## config.mk

```make
export PLATFORM = ihp-sg13g2
export DESIGN_NAME = axi_config_regfile
export DESIGN_NICKNAME = d
export VERILOG_FILES = /design/src/rtl/axi_config_regfile.sv
export SDC_FILE = /design/constraint.sdc
export NUM_CORES = 1
export LEC_CHECK = 0
export BUFFER_PORTS_ARGS = -buffer_cell sg13g2_buf_2
export CAP_MARGIN = 40
export CORE_MARGIN = 25
export CORE_UTILIZATION = 55
export CTS_BUF_LIST = sg13g2_buf_8
export DETAILED_ROUTE_END_ITERATION = 8
export PLACE_DENSITY = 0.84
export SKIP_CTS_REPAIR_TIMING = 1
export SKIP_LAST_GASP = 1
export SLEW_MARGIN = 0
export SYNTH_ARGS = -nofsm -noshare
export SYNTH_HDL_FRONTEND = slang
export SYNTH_SLANG_ARGS = --single-unit
export TNS_END_PERCENT = 5
```

## constraint.sdc

```tcl
create_clock -name clk -period 5.3 [get_ports clk]
set_input_delay 1.59 -clock clk [delete_from_list [all_inputs] [get_ports clk]]
set_output_delay 1.59 -clock clk [all_outputs]
set_load 0.005 [all_outputs]
```

## src/rtl/axi_config_regfile.sv

```systemverilog
// Config-bus register bank: RW control words, live RO status, W1C interrupt block with mask, and a pulse register.
// Optional AXI_CONFIG_REGFILE_ACCESS_CNT_EN adds a read-only access counter at word index NUM_RW+4.
module axi_config_regfile #(
    parameter int                    ADDR_WIDTH = 32,
    parameter int                    DATA_WIDTH = 32,
    parameter int                    STRB_WIDTH = DATA_WIDTH / 8,
    parameter int                    NUM_RW     = 8,
    parameter logic [DATA_WIDTH-1:0] CTRL_RESET = '0
) (
    input  logic                         clk,
    input  logic                         rst,
    input  logic                         wr,
    input  logic [ADDR_WIDTH-1:0]        waddr,
    input  logic [DATA_WIDTH-1:0]        wdata,
    input  logic [STRB_WIDTH-1:0]        wstrb,
    input  logic                         rd,
    input  logic [ADDR_WIDTH-1:0]        raddr,
    output logic [DATA_WIDTH-1:0]        rdata,
    output logic                         rvalid,
    output logic [NUM_RW*DATA_WIDTH-1:0] ctrl,
    input  logic [DATA_WIDTH-1:0]        status,
    input  logic [DATA_WIDTH-1:0]        irq_event,
    output logic                         irq,
    output logic [DATA_WIDTH-1:0]        pulse
);

    localparam int OFFS = $clog2(STRB_WIDTH);
    localparam logic [ADDR_WIDTH-1:0] IDX_STATUS     = ADDR_WIDTH'(NUM_RW);
    localparam logic [ADDR_WIDTH-1:0] IDX_IRQ_STATUS = ADDR_WIDTH'(NUM_RW + 1);
    localparam logic [ADDR_WIDTH-1:0] IDX_IRQ_MASK   = ADDR_WIDTH'(NUM_RW + 2);
    localparam logic [ADDR_WIDTH-1:0] IDX_PULSE      = ADDR_WIDTH'(NUM_RW + 3);

    logic [ADDR_WIDTH-1:0] widx;
    logic [ADDR_WIDTH-1:0] ridx;
    logic [DATA_WIDTH-1:0] wmask;

    assign widx = waddr >> OFFS;
    assign ridx = raddr >> OFFS;

    generate
        for (genvar gi = 0; gi < STRB_WIDTH; gi++) begin : g_wmask
            assign wmask[gi*8 +: 8] = {8{wstrb[gi]}};
        end
    endgenerate

    logic [NUM_RW-1:0][DATA_WIDTH-1:0] ctrl_q, ctrl_d;
    logic [DATA_WIDTH-1:0] irq_status_q, irq_status_d;
    logic [DATA_WIDTH-1:0] irq_mask_q, irq_mask_d;
    logic [DATA_WIDTH-1:0] irq_clr;
    logic                  irq_q, irq_d;
    logic [DATA_WIDTH-1:0] pulse_q, pulse_d;
    logic [DATA_WIDTH-1:0] rdata_q, rdata_d;
    logic                  rvalid_q, rvalid_d;
    logic [DATA_WIDTH-1:0] rmux;

`ifdef AXI_CONFIG_REGFILE_ACCESS_CNT_EN
    localparam logic [ADDR_WIDTH-1:0] IDX_ACCESS_CNT = ADDR_WIDTH'(NUM_RW + 4);
    logic [DATA_WIDTH-1:0] cnt_q, cnt_d;

    // A cycle carrying both a read and a write counts twice.
    always_comb begin
        cnt_d = cnt_q;
        if (wr) begin
            cnt_d = cnt_q + (rd ? DATA_WIDTH'(2) : DATA_WIDTH'(1));
        end
    end

    always_ff @(posedge clk) begin
        if (rst) begin
            cnt_q <= '0;
        end else begin
            cnt_q <= cnt_d;
        end
    end
`endif

    always_comb begin
        for (int k = 0; k < NUM_RW; k++) begin
            ctrl_d[k] = ctrl_q[k];
            if (wr && widx == ADDR_WIDTH'(k)) begin
                ctrl_d[k] = (ctrl_q[k] & ~wmask) | (wdata & wmask);
            end
        end
    end

    // Set wins over clear: the event OR is applied after the W1C mask.
    always_comb begin
        irq_clr = '0;
        if (wr && widx == IDX_IRQ_STATUS) begin
            irq_clr = wdata & wmask;
        end
        irq_status_d = (irq_status_q & ~irq_clr) | irq_event;

        irq_mask_d = irq_mask_q;
        if (wr && widx == IDX_IRQ_MASK) begin
            irq_mask_d = (irq_mask_q & ~wmask) | (wdata & wmask);
        end

        irq_d = |(irq_status_q & irq_mask_q);

        pulse_d = '0;
        if (wr && widx == IDX_PULSE) begin
            pulse_d = wdata & wmask;
        end
    end

    // Read mux sees register state before any same-cycle write.
    always_comb begin
        rmux = '0;
        for (int k = 0; k < NUM_RW; k++) begin
            if (ridx == ADDR_WIDTH'(k)) begin
                rmux = ctrl_q[k];
            end
        end
        if (ridx == IDX_STATUS) begin
            rmux = status;
        end else if (ridx == IDX_IRQ_STATUS) begin
            rmux = irq_status_q;
        end else if (ridx == IDX_IRQ_MASK) begin
            rmux = irq_mask_q;
        end
`ifdef AXI_CONFIG_REGFILE_ACCESS_CNT_EN
        else if (ridx == IDX_ACCESS_CNT) begin
            rmux = cnt_q;
        end
`endif
    end

    always_comb begin
        rvalid_d = rd;
        rdata_d  = rdata_q;
        if (rd) begin
            rdata_d = rmux;
        end
    end

    always_ff @(posedge clk) begin
        if (rst) begin
            for (int k = 0; k < NUM_RW; k++) begin
                ctrl_q[k] <= CTRL_RESET;
            end
            irq_status_q <= '0;
            irq_mask_q   <= '0;
            irq_q        <= 1'b0;
            pulse_q      <= '0;
            rdata_q      <= '0;
            rvalid_q     <= 1'b0;
        end else begin
            ctrl_q       <= ctrl_d;
            irq_status_q <= irq_status_d;
            irq_mask_q   <= irq_mask_d;
            irq_q        <= irq_d;
            pulse_q      <= pulse_d;
            rdata_q      <= rdata_d;
            rvalid_q     <= rvalid_d;
        end
    end

    assign ctrl   = ctrl_q;
    assign irq    = irq_q;
    assign pulse  = pulse_q;
    assign rdata  = rdata_q;
    assign rvalid = rvalid_q;

endmodule

```

## ihp-sg13g2_excerpts/config.mk

```make
# Excerpt of ihp-sg13g2/config.mk
# The design's config.mk overrides what is set with ?=.
export DONT_USE_CELLS += \
sg13g2_lgcp_1 \
sg13g2_sighold \
sg13g2_slgcp_1 \
sg13g2_dfrbp_2
export MIN_ROUTING_LAYER    ?= Metal2
export MAX_ROUTING_LAYER    ?= Metal5
```

## ihp-sg13g2_excerpts/tech.lef

```lef
# Excerpt of ihp-sg13g2/lef/sg13g2_tech.lef
LAYER Metal1
  TYPE ROUTING ;
  DIRECTION HORIZONTAL ;
  PITCH 0.42 ;
  WIDTH 0.16 ;
END Metal1
LAYER Metal2
  TYPE ROUTING ;
  DIRECTION VERTICAL ;
  PITCH 0.48 ;
  WIDTH 0.20 ;
END Metal2
LAYER Metal3
  TYPE ROUTING ;
  DIRECTION HORIZONTAL ;
  PITCH 0.42 ;
  WIDTH 0.20 ;
END Metal3
LAYER Metal4
  TYPE ROUTING ;
  DIRECTION VERTICAL ;
  PITCH 0.48 ;
  WIDTH 0.20 ;
END Metal4
LAYER Metal5
  TYPE ROUTING ;
  DIRECTION HORIZONTAL ;
  PITCH 0.42 ;
  WIDTH 0.20 ;
END Metal5
# Excerpt of ihp-sg13g2/lef/sg13g2_stdcell.lef
SITE CoreSite
  CLASS CORE ;
  SIZE 0.48 BY 3.78 ;
END CoreSite
```

## ihp-sg13g2_excerpts/setRC.tcl

```tcl
# Excerpt of ihp-sg13g2/setRC.tcl
# Resistance in kohm and capacitance in pF, per um of wire. Final timing uses extracted values instead.
set_layer_rc -layer Metal2 -resistance 2.53519E-03 -capacitance 1.69121E-04
set_layer_rc -layer Metal3 -resistance 1.54329E-03 -capacitance 1.82832E-04
set_layer_rc -layer Metal4 -resistance 6.31424E-04 -capacitance 1.66454E-04
set_layer_rc -layer Metal5 -resistance 6.84051E-04 -capacitance 8.57431E-05
set_wire_rc -signal -resistance 2.07259E-03 -capacitance 1.73072E-04
set_wire_rc -clock -resistance 2.48603E-03 -capacitance 1.44812E-04
```

## ihp-sg13g2_excerpts/cells.lib

```liberty
/* Parts of the Liberty data used for synthesis and timing (excerpt, values as in the source).
   Cells: for some kinds of gate, the type with the most total area after synthesis. It also covers
   part of the worst setup path after synthesis. Delay tables are given for some arcs of that path.
   Where several tables fit an arc's edges, the slowest sets its delay; tables that set no delay on
   this path are left out. Everything else is left out. */
/* ihp-sg13g2/lib/sg13g2_stdcell_typ_1p20V_25C.lib */
library (sg13g2_stdcell_typ_1p20V_25C) {
  delay_model : table_lookup;
  capacitive_load_unit (1,pf);
  leakage_power_unit : "1pW";
  time_unit : "1ns";
  voltage_unit : "1V";
  input_threshold_pct_fall : 50;
  input_threshold_pct_rise : 50;
  nom_temperature : 25;
  nom_voltage : 1.2;
  output_threshold_pct_fall : 50;
  output_threshold_pct_rise : 50;
  slew_lower_threshold_pct_fall : 20;
  slew_lower_threshold_pct_rise : 20;
  slew_upper_threshold_pct_fall : 80;
  slew_upper_threshold_pct_rise : 80;
  operating_conditions (sg13g2_stdcell_typ_1p20V_25C) {
    process : 1;
    temperature : 25;
    voltage : 1.2;
  }
  lu_table_template (TIMING_DELAY_7x7ds1) {
    variable_1 : input_net_transition;
    variable_2 : total_output_net_capacitance;
  }
  cell (sg13g2_a22oi_1) {
    area : 10.8486;
    cell_leakage_power : 138.865;
    pin (Y) {
      direction : "output";
      function : "!((A1*A2)+(B1*B2))";
      timing () {
        related_pin : "A2";
        timing_sense : negative_unate;
        timing_type : combinational;
        when : "(A1 * B1)";
        cell_fall (TIMING_DELAY_7x7ds1) {
          index_1 ("0.0186, 0.0966, 0.174, 0.3294, 0.6408, 1.263, 2.5074");
          index_2 ("0.001, 0.0234, 0.039, 0.0648, 0.108, 0.18, 0.3");
          values ( \
            "0.0483823, 0.143352, 0.207556, 0.313234, 0.489833, 0.783476, 1.27286", \
            "0.0785711, 0.180684, 0.24529, 0.35105, 0.527692, 0.821877, 1.31111", \
            "0.0991092, 0.213344, 0.280313, 0.387183, 0.563914, 0.857796, 1.34772", \
            "0.128457, 0.267354, 0.341973, 0.455268, 0.635353, 0.929886, 1.41931", \
            "0.169431, 0.35269, 0.443231, 0.572798, 0.768603, 1.07312, 1.56514", \
            "0.22376, 0.479604, 0.596449, 0.759849, 0.99071, 1.33081, 1.84813", \
            "0.296955, 0.653392, 0.818748, 1.03711, 1.3335, 1.7479, 2.33821" \
          );
        }
      }
    }
    pin (A1) {
      direction : "input";
      capacitance : 0.00310361;
      rise_capacitance : 0.00308057;
      fall_capacitance : 0.00312665;
    }
    pin (A2) {
      direction : "input";
      capacitance : 0.00309569;
      rise_capacitance : 0.00314706;
      fall_capacitance : 0.00304433;
    }
    pin (B1) {
      direction : "input";
      capacitance : 0.00303787;
      rise_capacitance : 0.00317505;
      fall_capacitance : 0.0029007;
    }
    pin (B2) {
      direction : "input";
      capacitance : 0.00301539;
      rise_capacitance : 0.00307879;
      fall_capacitance : 0.002952;
    }
  }
  cell (sg13g2_dfrbpq_1) {
    area : 48.9888;
    cell_leakage_power : 510.516;
    pin (Q) {
      direction : "output";
      function : "IQ";
    }
    pin (CLK) {
      direction : "input";
      capacitance : 0.00276968;
      rise_capacitance : 0.00296935;
      fall_capacitance : 0.00253673;
    }
    pin (D) {
      direction : "input";
      capacitance : 0.00141962;
      rise_capacitance : 0.00140953;
      fall_capacitance : 0.00142972;
    }
    pin (RESET_B) {
      direction : "input";
      capacitance : 0.00508666;
      rise_capacitance : 0.00509659;
      fall_capacitance : 0.00507838;
    }
    ff (IQ,IQN) {
      clear : "RESET_B'";
      clocked_on : "CLK";
      next_state : "D";
    }
  }
  cell (sg13g2_mux2_1) {
    area : 18.144;
    cell_leakage_power : 246.339;
    pin (X) {
      direction : "output";
      function : "(!S*A0)+(S*A1)";
    }
    pin (A0) {
      direction : "input";
      capacitance : 0.00278055;
      rise_capacitance : 0.00282301;
      fall_capacitance : 0.00273808;
    }
    pin (A1) {
      direction : "input";
      capacitance : 0.00288461;
      rise_capacitance : 0.0029269;
      fall_capacitance : 0.00284232;
    }
    pin (S) {
      direction : "input";
      capacitance : 0.00505031;
      rise_capacitance : 0.00509659;
      fall_capacitance : 0.00500403;
    }
  }
  cell (sg13g2_nor2b_1) {
    area : 9.072;
    cell_leakage_power : 130.258;
    pin (Y) {
      direction : "output";
      function : "!(A+!B_N)";
    }
    pin (A) {
      direction : "input";
      capacitance : 0.00292348;
      rise_capacitance : 0.00299738;
      fall_capacitance : 0.00284958;
    }
    pin (B_N) {
      direction : "input";
      capacitance : 0.00226593;
      rise_capacitance : 0.00229613;
      fall_capacitance : 0.00223574;
    }
  }
  cell (sg13g2_nor4_2) {
    area : 21.7728;
    pin (Y) {
      direction : "output";
      function : "!(A+B+C+D)";
      timing () {
        related_pin : "A";
        timing_sense : negative_unate;
        timing_type : combinational;
        cell_rise (TIMING_DELAY_7x7ds1) {
          index_1 ("0.0186, 0.0966, 0.174, 0.3294, 0.6408, 1.263, 2.5074");
          index_2 ("0.001, 0.0468, 0.078, 0.1296, 0.216, 0.36, 0.6");
          values ( \
            "0.111204, 0.386114, 0.570494, 0.875226, 1.38517, 2.23498, 3.65122", \
            "0.13666, 0.41212, 0.597162, 0.9026, 1.41326, 2.26325, 3.67965", \
            "0.153314, 0.431654, 0.616906, 0.92241, 1.43355, 2.28362, 3.69974", \
            "0.175937, 0.465974, 0.651832, 0.95763, 1.47227, 2.31937, 3.73643", \
            "0.202236, 0.523651, 0.715443, 1.02435, 1.53574, 2.3867, 3.80406", \
            "0.226634, 0.61119, 0.819002, 1.14323, 1.66535, 2.51877, 3.93516", \
            "0.251214, 0.738489, 0.981652, 1.3404, 1.89618, 2.77534, 4.20275" \
          );
        }
      }
    }
    pin (A) {
      direction : "input";
      capacitance : 0.00575888;
      rise_capacitance : 0.00569235;
      fall_capacitance : 0.0058254;
    }
    pin (B) {
      direction : "input";
      capacitance : 0.00571716;
      rise_capacitance : 0.00569981;
      fall_capacitance : 0.0057345;
    }
    pin (C) {
      direction : "input";
      capacitance : 0.00567206;
      rise_capacitance : 0.00570015;
      fall_capacitance : 0.00564397;
    }
    pin (D) {
      direction : "input";
      capacitance : 0.00553397;
      rise_capacitance : 0.00571868;
      fall_capacitance : 0.00534926;
    }
  }
}
```

Yosys cells after proc, flatten, opt, wreduce, memory -nomap -nowiden
Cells that the tools add are included.

cells by class
  equal/unequal tests = 20
  bitwise gates (word level) = 25
  multiplexer cells = 12
  reductions and logical operators = 15

operators by type and width
  operator               count
  $and A32 B32 Y32       12
  $mux W32               12
  $or A32 B32 Y32        10
  $eq A30 B3 Y1 const B  8
  $eq A30 B4 Y1 const B  6
  $eq A30 B2 Y1 const B  4
  $logic_not A32 Y1      2
  $not A32 Y32           2
  $eq A30 B1 Y1 const B  2
  $reduce_or A32 Y1      1
  $logic_and A1 B1 Y1    11
  $reduce_or A2 Y1       1
  $not A1 Y1             1

storage, ports and cells
  flip-flop bits (word level) = 386
  bits of input ports = 168
  logic and storage cells = 86
  output and inout port bits = 322

Depth between registers and ports, before layout
  depth after elaboration = 12
  mapped depth = 11
  gate-level depth less buffers = 6

Least setup slack after synthesis
OpenSTA, ideal clock, no wires.

  kind = in2reg
  start point = in raddr[30]
  end point = reg rdata_q[24], in the netlist rdata[24]
  buffers on the path = 3
  slack = 2.529 ns
  arrival = 2.649 ns
  data required time = 5.178 ns
  stages on the path = 9
  setup time = 0.122 ns
  cells stage by stage = nor4_2 nand4_1 buf_4 buf_16 nor4_2 buf_8 a22oi_1 and2_1 a21oi_2

on the way
  longest elaborated chain between the ends = 12
  elaborated cells on any way between the ends = 22
  those cells by class = eq/ne (10); mux (11); reduce/logical (1)

ends and longest elaborated chain
  element                RTL line  source
  from (decl)            17        input logic [ADDR_WIDTH-1:0] raddr,
  $logic_not A32 Y1      111       if (ridx == ADDR_WIDTH'(k)) begin
  $mux W32 (8 in a row)  111
  $mux W32               119       end else if (ridx == IDX_IRQ_MASK) begin
  $mux W32               117       end else if (ridx == IDX_IRQ_STATUS) begin
  $mux W32 *             115       if (ridx == IDX_STATUS) begin
  to (signal assigned)   154       rdata_q <= rdata_d;
  to (decl)              52        logic [DATA_WIDTH-1:0] rdata_q, rdata_d;

Every way passes the cells marked *; elsewhere a longest branch is shown, timed or not.
A chain may end at the register's enable or synchronous reset.

Worst setup path in the final report
  start point = in raddr[24]
  end point = reg rdata_q[10], in the netlist rdata[10]

The elaborated chain is that of the path after synthesis.

Cells and area after synthesis, for the excerpt's cell types
instances and area
  library cell                   count  total area (um2)
  dfrbpq_1                       386    18909.7
  mux2_1                         303    5497.6
  nor2b_1                        301    2730.7
  a22oi_1                        108    1171.6
  nor4_2                         16     348.4
  types not in the excerpt (32)  812    8208.3
  all cells                      1926   36866.3

Cell delays on the worst setup path before layout
OpenSTA, ideal clock, no wires.

launch
  kind = in2reg
  input arrival = 1.5900 ns

arcs
  library cell  arc      transitions   input slew (ns)  load capacitance (pF)  arc delay (ns)
  nor4_2        A -> Y   fall -> rise  0.0000           0.0143                 0.1847
  nand4_1       C -> Y   rise -> fall  0.1790           0.0036                 0.1453
  buf_4         A -> X   fall -> fall  0.1005           0.0457                 0.1326
  buf_16        A -> X   fall -> fall  0.0508           0.0456                 0.0864
  nor4_2        A -> Y   fall -> rise  0.0255           0.0119                 0.1788
  buf_8         A -> X   rise -> rise  0.1633           0.0289                 0.1262
  a22oi_1       A2 -> Y  rise -> fall  0.0345           0.0025                 0.0612
  and2_1        A -> X   fall -> fall  0.0611           0.0060                 0.0873
  a21oi_2       A2 -> Y  fall -> rise  0.0305           0.0014                 0.0564

at the end point
  arrival = 2.6489 ns
  data required time = 5.1777 ns
  slack = 2.5288 ns

==> reports/qor.yml <==
cap_violations: 0
worstSetupPathType: "in -> reg"
routabilityCongestion: 0.586
vias: 18200
reg2reg_depth: 6
grt_pass1_wl_mm: 158
setup-violations-final: 0
irDropWorstVdd_v: 0.00169
yosysSeqAreaShare: 0.513
fmax_mhz: 263
drt-pass1-iter-count: 5
crit_arrival_ns: 3.99
cts_root_buf: "buf_8"
yosysMostFrequentCell: "dfrbpq_1"
relSlewSlack: 0.587
crit_cells: 9
p_sw_frac: 0.163
postRouteWirelength_mm: 116
netlist.area_leader.share: 0.513
slew_violations: 0
power.density_mw_per_mm2: 133
preCtsSetupSlack_ns: 1.26
clock_latency_ns: 0.31
max-clock-path-buffers: 3
grt_setup_unrepaired: "no"
crit_family: "simple AND/OR/NAND/NOR gates"
tritoncts: "built"
status: "complete, no violations"
syn_inst: 1926
hold_class: "reg -> reg"
placed_area_sq_mm: 0.0428
worstSetupStartpointType: "input port"
drv_fanout: 0
clk_pin_slew_ns: 0.03
hold_viol: 0
slowest_delay_ns: 0.62
routedWlPerCell_um: 41.6
ys_warn_count: 1
cts.sinks: 386
min_period_ns: 3.80
drive_gt1_frac: 0.218
leakagePower_uw: 1.65
ys_ff_latch: 386
setup_ws_ns: 1.50
finalPower_uw: 5910
die_h_um: 309
path_max_fanout: 8
netSwitchingPower_uw: 964
yosys_most_used_dff: "dfrbpq_1"
rows: 68
crit_top_cell: "buf_2"
first_iter_violations: 1878
critical_path_required_ns: 5.49
ant_nets: 0
routed_via_density: 6.53
nNetsFinal: 2952
hold_ws_ns: 0.336
grtUsageTotal: 0.153
setup-tns-final_ns: 0
core_sq_mm: 0.0664
comb_power_share: 0.045
initial_utilization: 0.555
crit_chain: "buf_2 -> nor4_2 -> nand4_1 -> nor4_2 -> buf_2 -> buf_2 -> a22oi_1 -> and3_1 -> a21oi_2"
n_tap_cell: 0
grt.overflow.total: 0
synth_area_sq_mm: 0.0369
crit_path_start: "raddr[24]"
yosysTopAreaCell: "dfrbpq_1"
chipWidth_um: 309
synth_area_leaders: "dfrbpq_1, mux2_1, nor2b_1"
worst_slew_pin_slew_ns: 1.04
period_share: 0.716
cts_made_buffers: 58
route.detailed.drc: 0
clkPwrFrac: 0.281
avgSynthCellArea_sq_um: 19.1
io_pins: 490
critPathCaptureType: "flip-flop"
internal_power_uw: 4950
die_area_sq_mm: 0.0954
worstReg2RegStart: "irq_mask_q[28]"
antenna_found_initial: 0
pwr-share-seq: 0.674
grt_pass1_vias: 17400
hold_path_depth: 2
final_area_sq_mm: 0.0443
worst_path_max_delay_cell: "nor4_2"
antenna_cells: 0
hold_path.startpoint: "rdata[3]"
synth.cells.most_frequent: "dfrbpq_1, mux2_1, nor2b_1"
synth.distinct_cells: 37
numPortBuffers: 485
path_buf_inv: 3
clock-skew-final_ns: 0.0123
hpwl_mm: 94.1
h-tree-depth: 3
grt_max_degree: 9
syn_to_final_growth_pct: 20.3
[flip-flops by register name, indices dropped and copies added, names as in the netlist]
name and flops:
ctrl 256, irq 1, irq_mask_q 32, irq_status_q 32
pulse 32, rdata 32, rvalid 1
[stage by stage]
stage           util  std cells
2_1_floorplan      -       2311
3_3_place_gp   0.645       2724
3_5_place_dp   0.645       2724
4_1_cts        0.668       2790
5_1_grt        0.668       2790
6_report       0.668       2790
[cell type report]
class / count / area [sq um]
Clock inverter: 1 / 18.1
Tie cell: 386 / 2800
Multi-Input combinational cell: 1285 / 15400
Clock buffer: 65 / 1530
Inverter: 44 / 241
Fill cell: 3117 / 22000
Timing Repair Buffer: 623 / 5410
Sequential cell: 386 / 18900
[worst reg2reg max path, stage delays in order (launching register included)]
cell	delay [ns]
dfrbpq_1	0.21
mux2_1	0.11
a22oi_1	0.09
nor4_1	0.23
nor2_1	0.16
and3_1	0.11
a21oi_1	0.07
[cells by family (layout without fill, tap and decap cells)]
| kind of cell | after synthesis | in the layout | share of synthesized area |
|---|---|---|---|
| flip-flops | 386 | 386 | 0.513 |
| other | 1 | 386 | 0.000197 |
| buffers and inverters | 254 | 733 | 0.0686 |
| AO/OA/AOI/OAI | 302 | 302 | 0.0877 |
| multiplexers | 304 | 304 | 0.150 |
| AND/OR/NAND/NOR | 679 | 679 | 0.181 |
[power groups by stage]
stage	Combinational, uW	Sequential (uW)	Clock [uW]
final	263	3980	1660
after global routing	283	3980	1750
after CTS	250	3980	1650
after detailed placement	248	4030	0
after global placement	243	4020	0
after floorplan	133	4020	0
[layout by cell type, fill, tap and decap left out, types with 2 or more instances in the layout]
cell / instances
a21o_1: 5
a21oi_1: 67
a21oi_2: 20
a221oi_1: 32
a22oi_1: 108
and2_1: 98
and3_1: 16
and4_1: 26
buf_1: 134
buf_2: 489
buf_8: 65
dfrbpq_1: 386
inv_1: 43
mux2_1: 303
nand2_1: 58
nand2b_1: 9
nand3_1: 49
nand3b_1: 3
nand4_1: 33
nor2_1: 16
nor2_2: 5
nor2b_1: 301
nor3_1: 7
nor3_2: 9
nor4_1: 17
nor4_2: 16
o21ai_1: 70
or2_1: 3
or3_1: 2
or4_1: 10
tiehi: 386
[routing by layer]
metal,global-route usage,routed length (um)
Metal5,0,245
Metal4,0.0209,10300
Metal3,0.233,49400
Metal2,0.374,55900
[path summary, 6_finish.rpt]
check / endpoint / slack (ns)
setup reg to reg: rdata[28] / 4.20
setup / recovery: rdata[10] / 1.50
hold / removal: rdata[3] / 0.34
hold reg to reg: rdata[3] / 0.34
No activity file was read; power rests on OpenSTA's default activity.
